[config.mk]
export PLATFORM = ihp-sg13g2
export DESIGN_NAME = id_hazard_scoreboard
export DESIGN_NICKNAME = d
export VERILOG_FILES = /design/src/rtl/id_hazard_scoreboard.sv
export SDC_FILE = /design/constraint.sdc
export NUM_CORES = 1
export LEC_CHECK = 0
export BUFFER_PORTS_ARGS = -buffer_cell sg13g2_buf_2
export CAP_MARGIN = 0
export CORE_MARGIN = 25
export CORE_UTILIZATION = 45
export DETAILED_ROUTE_END_ITERATION = 6
export PLACE_DENSITY = 0.69
export SYNTH_ARGS = -nofsm -noshare
export SYNTH_HDL_FRONTEND = slang
export SYNTH_SLANG_ARGS = --single-unit
[constraint.sdc]
create_clock -name clk -period 3.7 [get_ports clk]
set_input_delay 0.37 -clock clk [delete_from_list [all_inputs] [get_ports clk]]
set_output_delay 0.37 -clock clk [all_outputs]
set_load 0.02 [all_outputs]
[src/rtl/id_hazard_scoreboard.sv]
// ID-stage RAW hazard scoreboard: tracks dests in EX/MEM/WB, raises stall.
// Ports: clk, rst(async low), cpu_en, id_* decode fields, ex_flush -> stall, busy, count.
module id_hazard_scoreboard #(
  parameter int unsigned WB_BYPASS = 1,
  parameter int unsigned CNT_W     = 32
) (
  input  logic             clk,
  input  logic             rst,
  input  logic             cpu_en,
  input  logic             id_valid,
  input  logic [4:0]       id_rs_addr,
  input  logic             id_rs_used,
  input  logic [4:0]       id_rt_addr,
  input  logic             id_rt_used,
  input  logic [4:0]       id_wr_addr,
  input  logic             id_wr_en,
  input  logic             ex_flush,
  output logic             id_shouldStall,
  output logic [2:0]       sb_busy,
  output logic [CNT_W-1:0] stall_count
);

  typedef struct packed {
    logic       vld;
    logic [4:0] addr;
  } slot_t;

  localparam logic CMP_WB = (WB_BYPASS == 0);

  slot_t ex_q, ex_d;
  slot_t mem_q, mem_d;
  slot_t wb_q, wb_d;
  logic [CNT_W-1:0] cnt_q, cnt_d;

  logic [2:0] pend;
  logic       rs_hit;
  logic       rt_hit;
  logic       stall;
  logic       take;

  // $0 is hardwired, so a write to it never blocks a reader
  assign pend[0] = ex_q.vld  && (ex_q.addr  != 5'd0);
  assign pend[1] = mem_q.vld && (mem_q.addr != 5'd0);
  assign pend[2] = wb_q.vld  && (wb_q.addr  != 5'd0);

  assign rs_hit =
    (pend[0] && (ex_q.addr == id_rs_addr)) ||
    (pend[1] && (mem_q.addr == id_rs_addr)) ||
    (CMP_WB && pend[2] && (wb_q.addr == id_rs_addr));

  assign rt_hit =
    (pend[0] && (ex_q.addr == id_rt_addr)) ||
    (pend[1] && (mem_q.addr == id_rt_addr)) ||
    (CMP_WB && pend[2] && (wb_q.addr == id_rt_addr));

  // a flush squashes ID, so it overrides any hazard
  assign stall = id_valid && !ex_flush &&
    ((id_rs_used && rs_hit) || (id_rt_used && rt_hit));

  assign take = id_valid && !ex_flush && !stall;

  always_comb begin
    ex_d  = ex_q;
    mem_d = mem_q;
    wb_d  = wb_q;
    cnt_d = cnt_q;
    if (cpu_en) begin
      wb_d  = mem_q;
      mem_d = ex_q;
      ex_d  = '0;
      if (take && id_wr_en) begin
        ex_d.vld  = 1'b1;
        ex_d.addr = id_wr_addr;
      end
      if (stall && (cnt_q != '1)) begin
        cnt_d = cnt_q + CNT_W'(1);
      end
    end
  end

  always_ff @(posedge clk or negedge rst) begin
    if (!rst) begin
      ex_q  <= '0;
      mem_q <= '0;
      wb_q  <= '0;
      cnt_q <= '0;
    end else begin
      ex_q  <= ex_d;
      mem_q <= mem_d;
      wb_q  <= wb_d;
      cnt_q <= cnt_d;
    end
  end

  assign id_shouldStall = stall;
  assign sb_busy        = pend;
  assign stall_count    = cnt_q;

endmodule

After elaboration in Yosys (flattened, before gate mapping)
Cells that the tools add are included.

storage, ports and cells
  bits in registers = 50
  output and inout bits = 36
  logic and storage cells = 37

operators by class
  $add $sub $neg = 1
  equality and inequality tests = 5
  mux-type cells = 1
  reduce and logical (&&, ||, !) cells = 23

operators by type and width
  operator                                        number
  adder 32 x 1 -> 32 bit (second input constant)  1
  inequality test 32 bit (second input constant)  1
  == test 5 bit                                   4
  nonzero test 5 bit                              3
  logical AND 1 bit                               14
  two-way mux 6 bit                               1
  logical OR 1 bit                                3
  zero test 1 bit                                 2
  AND reduction 2 bit                             1

Logic depth before layout (Yosys ltp)
Gate-level depths: netlist of the first run.

  word-level depth = 11
  gate-level depth with buffers = 9
  depth with buffers taken out = 7

Worst setup path before layout of the first run
OpenSTA, ideal clock, no wires.

  path kind = flip-flop to flip-flop
  start = register cnt_q[1], in the netlist stall_count[1]
  end = register cnt_q[25], in the netlist stall_count[25]
  setup time = 0.126 ns
  arrival time = 1.477 ns
  data required time = 3.574 ns
  path slack = 2.097 ns
  cell stages (with the launch flop) = 9
  buffers on the path = 1
  clock period less this slack = 1.603 ns
  path through = dfrbpq_1 and4_1 and4_1 buf_8 nand4_1 nor2_2 nand3_1 nor3_1 xor2_1

on the way
  longest elaborated chain between the ends = 3
  elaborated cells between the ends (all ways) = 4

ends and longest elaborated chain
  element                                                                         RTL line  RTL
  start, declared                                                                 33        logic [CNT_W-1:0] cnt_q, cnt_d;
  start signal, assigned                                                          91        cnt_q <= cnt_d;
  parallel branches: the longest is 3 deep, another holds adder 32 x 1 -> 32 bit  -

Several ways; the timed one is not identified.
A chain may end at the register's enable or synchronous reset.

Worst setup path after layout of the first run
  start = register cnt_q[0], in the netlist stall_count[0]
  end = register cnt_q[26], in the netlist stall_count[26]

The elaborated chain is that of the path after synthesis.

==> results by group, run 1 <==
Outcome
  – Run status: finished, final reports clean

Critical path
  – Crit path launch type: flop
  – Crit path top cell by count: and4_1
  – FF-to-FF path depth: 7
  – Reg2reg end: stall_count[26]
  – Critical Path End Type: flop
  – Crit path kind: flop to flop
  – CP Buf/Inv Count: 0
  – CP delay by family, top: simple AND/OR/NAND/NOR gates
  – Crit-path max FO: 6
  – CP max-delay cell: nand4_1
  – Worst-path cell chain: and4_1 > and4_1 > nand4_1 > nor2_2 > nand3_1 > nor3_1 > xor2_1
  – Largest incremental delay on the critical path: approximately 290 ps
  – Reg2Reg Setup Slack: 1890 ps
  – CP required: 3810 ps
  – Worst path arrival time: 1920 ps
  – Critical R2R Launch: stall_count[0]

Clock network
  – CTS tree: built
  – CTS sink cnt: 50
  – CTS buffer count: 9
  – Root Buffer: buf_4
  – Htree depth: 3
  – Worst-skew pair later-pin latency: ~230 ps
  – CTS clock-pin slew for the worst setup and hold paths: approximately 50 ps
  – Bufs on Longest Clock Path: 2
  – # hold bufs at CTS: 0
  – Post-CTS Setup Inserts: 0
  – Post-cts sizing count: 0

Floorplanning
  – Area of the core: 0.00986 mm²
  – Num ports: a little under 60
  – Die area: 0.0228 mm²
  – Row count: 26
  – Die H: 151 µm
  – Tap Cells: 0
  – Die W: around 150 µm
  – Initial Util: 0.465

Power and ir drop
  – Switching Share: 0.146
  – Leakage: about 300 nW
  – Switch Pwr: about 0.00015 W
  – Clk network pwr share: 0.208
  – Internal: 0.000855 W
  – Maximum vdd drop: roughly 1800 µV
  – Combinational share of power: 0.051
  – Pwr dens: roughly 190 mW/mm²
  – Sequential power share: 0.741

Routing
  – Drc violations: 0
  – DR iter-0 viols: approximately 100
  – Metal4 WL post-DR: between 40 and 50 µm
  – Antenna Nets Post-Route: 0
  – Drt pass-1 iters: 4
  – Metal3 WL post-DR: between 3000 and 4000 µm
  – Metal2 WL: ~4600 µm
  – Vias per cell: 5.72
  – WL per Instance: approximately 26 µm
  – WL final: 8260 µm
  – Total vias in the final route: 1835

Timing
  – Slew margin rel.: 0.890
  – RSZ-0062 raised after global routing: no
  – Slew @ Worst Pin: roughly 280 ps
  – Clock skew: 3.93 ps
  – Fin. max-slew vios: 0
  – F_max: 552 MHz
  – Hold slack: about 290 ps
  – Final Hold Fails: 0
  – Final setup violating endpoints: 0
  – Setup Total Neg Slack: 0 ps
  – Max-fanout violation count: 0
  – Final Cycle Share: 0.490
  – Final WS setup: about 1900 ps
  – Minimum clock period: between 1500 and 2000 ps

Final layout
  – Multi-input gate area: 0.00201 mm²
  – FF+latch area: about 0.0024 mm²
  – N_diodes: 0
  – Synth-to-layout area growth: 15.6%
  – Fill cell count: 571
  – Most common cell after layout, fill and taps aside: buf_2
  – Nets: 340
  – Share of cells above drive strength 1: 0.218
  – Leading cell types in the layout, fill and taps excluded: buf_2 (58), dfrbpq_1 (50), xor2_1 (38)

Global routing
  – Metal2 Use GR: 0.132
  – Metal4 Use GR: 0
  – All-layer global routing usage: 0.0517
  – Gr busiest metal: Metal2
  – Metal3 global-route usage: 0.0811
  – Grt ovf: 0
  – Vias in the first global route: roughly 2000
  – Pin count of the biggest net entering global routing: 9
  – First-pass GRT wire length: 13200 µm
  – Initial antenna violation count: 0

Synthesis
  – Sequential share of the synthesized area: 0.534
  – Synth Flop Type: dfrbpq_1
  – Avg Cell Area, Syn: ~19 µm²
  – Synth Cell Area: ~0.0046 mm²
  – Yosys reg bits: 50
  – Synth warn: 1
  – Gate Count Post-Synth: 242
  – Unique masters post-synth: 26
  – Syn nets: 265

Hold path
  – Worst Hold Path Cells: 1
  – Hold path start: stall_count[3]
  – Class of the worst hold path: flop to flop
  – Min-Delay Endpoint: stall_count[3]

Placement
  – Final GP Congestion: between 0.4 and 0.5
  – Pre-CTS setup slack: 1810 ps
  – Number of port buffers: 58
  – HPWL after DPL: around 6700 µm

Job
  – Max cap viols: 0
[power groups by stage]
stage	logic, W	clock network, W	registers, W
5_1_grt	0.0000556	0.000235	0.000742
6_report	0.0000507	0.000208	0.000742
3_5_place_dp	0.0000511	0	0.000752
3_3_place_gp	0.0000503	0	0.000752
4_1_cts	0.0000514	0.000215	0.000742
2_1_floorplan	0.0000260	0	0.000751
[area by class of cell]
type / count / area share
flip-flops and latches: 50 / 0.462
multi-input cells: 174 / 0.379
repair buffers: 72 / 0.118
clock buffers: 9 / 0.0246
inverters: 10 / 0.0103
clock inverters: 6 / 0.00616
[through the flow]
stage,power [W],cells,util,area [µm²]
after floorplan,0.000777,242,-,4590
after global placement,0.000802,306,0.521,5140
after detailed placement,0.000803,306,0.521,5140
after CTS,0.00101,321,0.538,5300
after global routing,0.00103,321,0.538,5300
final,0.00100,321,0.538,5300
[per-layer routing]
| metal | up-vias | part of all wire |
|---|---|---|
| Metal5 | - | 0 |
| Metal4 | 0 | 0.0059 |
| Metal3 | 13 | 0.44 |
| Metal2 | 810 | 0.55 |
| Metal1 | 1012 | - |
[state kept, by name (all words and copies together), names as in the netlist]
register	flops
ex_q	6
mem_q	6
stall_count	32
wb_q	6
[synth_stat cells (6+ instances only)]
library cell	number	area (µm²)
nor4_1	7	76.2
xor2_1	38	552
nor2b_1	8	72.6
nand2_1	12	87.1
nor2_1	17	123
and2_1	6	54.4
nor3_1	13	118
dfrbpq_1	50	2450
xnor2_1	11	160
nand3_1	15	136
inv_1	10	54.4
mux2_1	13	236
buf_1	7	50.8
[cells by family (layout without fill, tap and decap cells)]
logic type / Yosys count / after routing / synth area share
and+or+nand+nor: 101 / 101 / 0.206
AOI/OAI and AO/OA: 11 / 11 / 0.0257
xor gates and xnor gates: 49 / 49 / 0.155
buffers and inverters: 18 / 97 / 0.0281
muxes: 13 / 13 / 0.0514
DFF: 50 / 50 / 0.534
[worst max path at each step]
| stage | to | start | slack, ps | cells after the start |
|---|---|---|---|---|
| global route | stall_count[26] | stall_count[0] | 1710 | 7 |
| global placement | stall_count[9] | id_rs_addr[4] | 1870 | 10 |
| floorplan | stall_count[25] | stall_count[1] | 2100 | 8 |
| CTS | stall_count[26] | stall_count[0] | 1870 | 7 |
| finish | stall_count[26] | stall_count[0] | 1890 | 7 |
| detailed placement | stall_count[9] | id_rs_addr[3] | 1810 | 10 |
Power figures use the tool's default switching activity.
==> inputs of run 2 (changes only) <==
ABC_AREA = 1   (was unset)
PLACE_DENSITY = 0.68   (was 0.69)
clock period = 1.88 ns   (was 3.7 ns; I/O delays follow)
==> run 2 against run 1 <==
Design area is 11% higher. Via count is 24% higher. Clock skew is 1.5 ps higher. Routed wire length is 15% higher. Register-to-register slack worse by 1900 ps. Critical endpoint is now stall_count[2]. Utilization is 1.4 points higher. Largest power group unchanged. Clock-buffer cell count stayed put. Combinational power is 92% higher. Critical path depth is 6 higher. Non-clock buffer count is 19 higher.
==> results by group, run 2 <==
Synthesis
  – Unique masters post-synth: 26 (unchanged)
  – Yosys reg bits: 50 (unchanged)
  – Sequential share of the synthesized area: 0.496 (was 0.534)
  – Syn nets: 331 (was 265)
  – Avg Cell Area, Syn: 16.0 µm² (was 19.0 µm²)
  – Synth area leaders: dfrbpq_1 (50%), nand2_1 (6.5%), xnor2_1 (6.5%), nor2b_1 (3.7%), inv_1 (3.6%) (was dfrbpq_1 (53%), xor2_1 (12%), mux2_1 (5.1%), xnor2_1 (3.5%), nand3_1 (3.0%))
  – Synth cell count leaders: dfrbpq_1 (50), nand2_1 (44), inv_1 (33), nor2_1 (23), xnor2_1 (22) (was dfrbpq_1 (50), xor2_1 (38), nor2_1 (17), nand3_1 (15))
  – Synth Cell Area: 0.00494 mm² (was 0.00459 mm²)
  – Most common cell in the synthesized netlist: dfrbpq_1 (unchanged)
  – Gate Count Post-Synth: 308 (was 242)
  – Top-area cell type share of the netlist area: 0.496 (was 0.534)
  – Synth warn: 1 (unchanged)
  – Synth Flop Type: dfrbpq_1 (unchanged)
  – Post-synth top area cell: dfrbpq_1 (unchanged)

Routing
  – Metal3 WL post-DR: 4010 µm (was 3630 µm)
  – WL final: 9520 µm (was 8260 µm)
  – Antenna Nets Post-Route: 0 (unchanged)
  – Metal2 WL: 5370 µm (was 4580 µm)
  – Drc violations: 0 (unchanged)
  – Vias per cell: 5.59 (was 5.72)
  – WL per Instance: 23.4 µm (was 25.7 µm)
  – Total vias in the final route: 2268 (was 1835)
  – Drt pass-1 iters: 4 (unchanged)
  – Metal4 WL post-DR: 137 µm (was 49 µm)
  – DR iter-0 viols: 141 (was 99)

Timing
  – Slew @ Worst Pin: 220 ps (was 275 ps)
  – Setup Total Neg Slack: 0 ps (unchanged)
  – Final Cycle Share: 0.987 (was 0.490)
  – Final setup violating endpoints: 0 (unchanged)
  – Fin. max-slew vios: 0 (unchanged)
  – Minimum clock period: 1860 ps (was 1810 ps)
  – Hold slack: 123 ps (was 292 ps)
  – Slew margin rel.: 0.912 (was 0.890)
  – RSZ-0062 raised after global routing: yes (was no)
  – Clock skew: 5.47 ps (was 3.93 ps)
  – F_max: 539 MHz (was 552 MHz)
  – Final Hold Fails: 0 (unchanged)
  – Max-fanout violation count: 0 (unchanged)

Global routing
  – First-pass GRT wire length: 14600 µm (was 13200 µm)
  – All-layer global routing usage: 0.0544 (was 0.0517)
  – Initial antenna violation count: 0 (unchanged)
  – Pin count of the biggest net entering global routing: 9 (unchanged)
  – Vias in the first global route: 2342 (was 2011)
  – Grt ovf: 0 (unchanged)

Critical path
  – Largest incremental delay on the critical path: 210 ps (was 290 ps)
  – Crit path kind: flop to flop (unchanged)
  – Crit path launch type: flop (unchanged)
  – Crit path top cell by count: nor3_2 (was and4_1)
  – CP required: 1990 ps (was 3810 ps)
  – Worst path arrival time: 1970 ps (was 1920 ps)
  – Critical Path End Type: flop (unchanged)
  – Crit-path max FO: 8 (was 6)
  – Worst-path cell chain: nand2_2 > nor3_2 > nand4_1 > nor3_2 > nand4_1 > nor3_2 > nand3_1 > nor3_2 > nand3_1 > buf_4 > buf_8 > nand2_2 > nor2b_2 (was and4_1 > and4_1 > nand4_1 > nor2_2 > nand3_1 > nor3_1 > xor2_1)
  – CP max-delay cell: dfrbpq_2 (was nand4_1)
  – FF-to-FF path depth: 13 (was 7)

Floorplanning
  – Row count: 27 (was 26)
  – Area of the core: 0.0106 mm² (was 0.00986 mm²)
  – Die H: 155 µm (was 151 µm)
  – Tap Cells: 0 (unchanged)
  – Initial Util: 0.465 (about the same)
  – Die W: 155 µm (was 151 µm)
  – Num ports: 59 (unchanged)
  – Die area: 0.0240 mm² (was 0.0228 mm²)

Final layout
  – N_diodes: 0 (unchanged)
  – Fill cell count: 613 (was 571)
  – Nets: 425 (was 340)
  – Synth-to-layout area growth: 18.8% (was 15.6%)
  – Most common cell after layout, fill and taps aside: buf_2 (unchanged)
  – Fin cells: 406 (was 321)
  – Leading cell types in the layout, fill and taps excluded: buf_2 (61), dfrbpq_1 (47), inv_1 (39) (was buf_2 (58), dfrbpq_1 (50), xor2_1 (38))
  – Final Util: 0.552 (was 0.538)
  – Share of cells above drive strength 1: 0.264 (was 0.218)
  – Number of flip-flops under the largest register name: 32 (unchanged)

Placement
  – Number of port buffers: 58 (unchanged)
  – HPWL after DPL: 7530 µm (was 6690 µm)
  – Final GP Congestion: 0.510 (was 0.472)
  – Placed cells: 382 (was 306)

Clock network
  – Bufs on Longest Clock Path: 2 (unchanged)
  – CTS tree: built (unchanged)
  – CTS clock-pin slew for the worst setup and hold paths: 50 ps (about the same)
  – Root Buffer: buf_4 (unchanged)
  – Htree depth: 3 (unchanged)
  – Worst-skew pair later-pin latency: 230 ps (about the same)
  – CTS buffer count: 9 (unchanged)
  – CTS sink cnt: 50 (unchanged)

Power and ir drop
  – Pwr dens: 339 mW/mm² (was 189 mW/mm²)
  – Maximum vdd drop: 3710 µV (was 1850 µV)
  – Leakage: 322 nW (was 304 nW)

Outcome
  – Run status: finished, final reports clean (unchanged)

Hold path
  – Worst Hold Path Cells: 3 (was 1)
  – Class of the worst hold path: primary input to flop (was flop to flop)

Job
  – Max cap viols: 0 (unchanged)
==> run 2: changes by cell type after synthesis, moves of 11 or more <==
cell,previous run,this run
nand2_1,12,44
xnor2_1,11,22
nor2b_1,8,20
inv_1,10,33
a21oi_1,2,17
xor2_1,38,12
==> run 2: logic make-up (layout without fill, tap and decap cells) <==
group	Yosys count	after routing	synth area share
DFF	50	50	0.496
muxes	8	8	0.0294
AOI/OAI and AO/OA	31	31	0.0591
buffers and inverters	42	140	0.0621
xor gates and xnor gates	34	34	0.0999
and+or+nand+nor	143	143	0.253
==> run 2: critical path: cells and delay by family, from the launching register on <==
family | cells | cell delay (ps)
buf+inv | 2 | 210
simple gates | 11 | 1320
flops | 1 | 210
==> run 2: path summary, 6_finish.rpt <==
kind	slack (ps)	startpoint	end
setup / recovery	20	stall_count[0]	stall_count[2]
hold / removal	120	id_wr_addr[1]	ex_q[1]
setup reg to reg	20	stall_count[0]	stall_count[2]
hold reg to reg	290	ex_q[5]	mem_q[5]
max in group asynchronous	1160	rst	mem_q[4]
min in group asynchronous	190	rst	stall_count[23]
==> run 2: through the flow <==
stage / worst slack [ps] / power [W] / instance area (µm²)
finish: 24.2 / 0.00199 / 5870
global route: -111 / 0.00206 / 5870
detailed placement: -33.2 / 0.00159 / 5530
floorplan: 84.9 / 0.00154 / 4940
CTS: 1.03 / 0.00200 / 5700
global placement: -60.1 / 0.00159 / 5530
==> run 2: final cells by class <==
cell class	instances	area [µm²]	area share
clock buffers	9	131	0.0223
inverters	34	187	0.0318
clock inverters	6	32.7	0.00556
repair buffers	91	811	0.138
multi-input cells	216	2250	0.384
flip-flops and latches	50	2450	0.418
==> run 2: what timing repair did <==
| action | in CTS | in global routing |
|---|---|---|
| setup buffers | 1 | 8 |
| pin swaps | 1 | 14 |
| gates cloned | 0 | 0 |
| endpoints found under the setup margin | 4 | 26 |
| hold buffers | 0 | 0 |
| resized for setup | 0 | 24 |
==> run 2: where the power goes <==
group	total (W)	switching, W	internal [W]
Clock	0.000416	0.000230	0.000186
Sequential	0.00147	0.0000143	0.00146
Combinational	0.0000971	0.0000498	0.0000472
==> run 2: routing by layer <==
layer	track usage	vias up	part of all wire
Metal5	0	-	0
Metal2	0.143	1014	0.56
Metal3	0.0821	28	0.42
Metal4	0	0	0.014
Metal1	-	1226	-
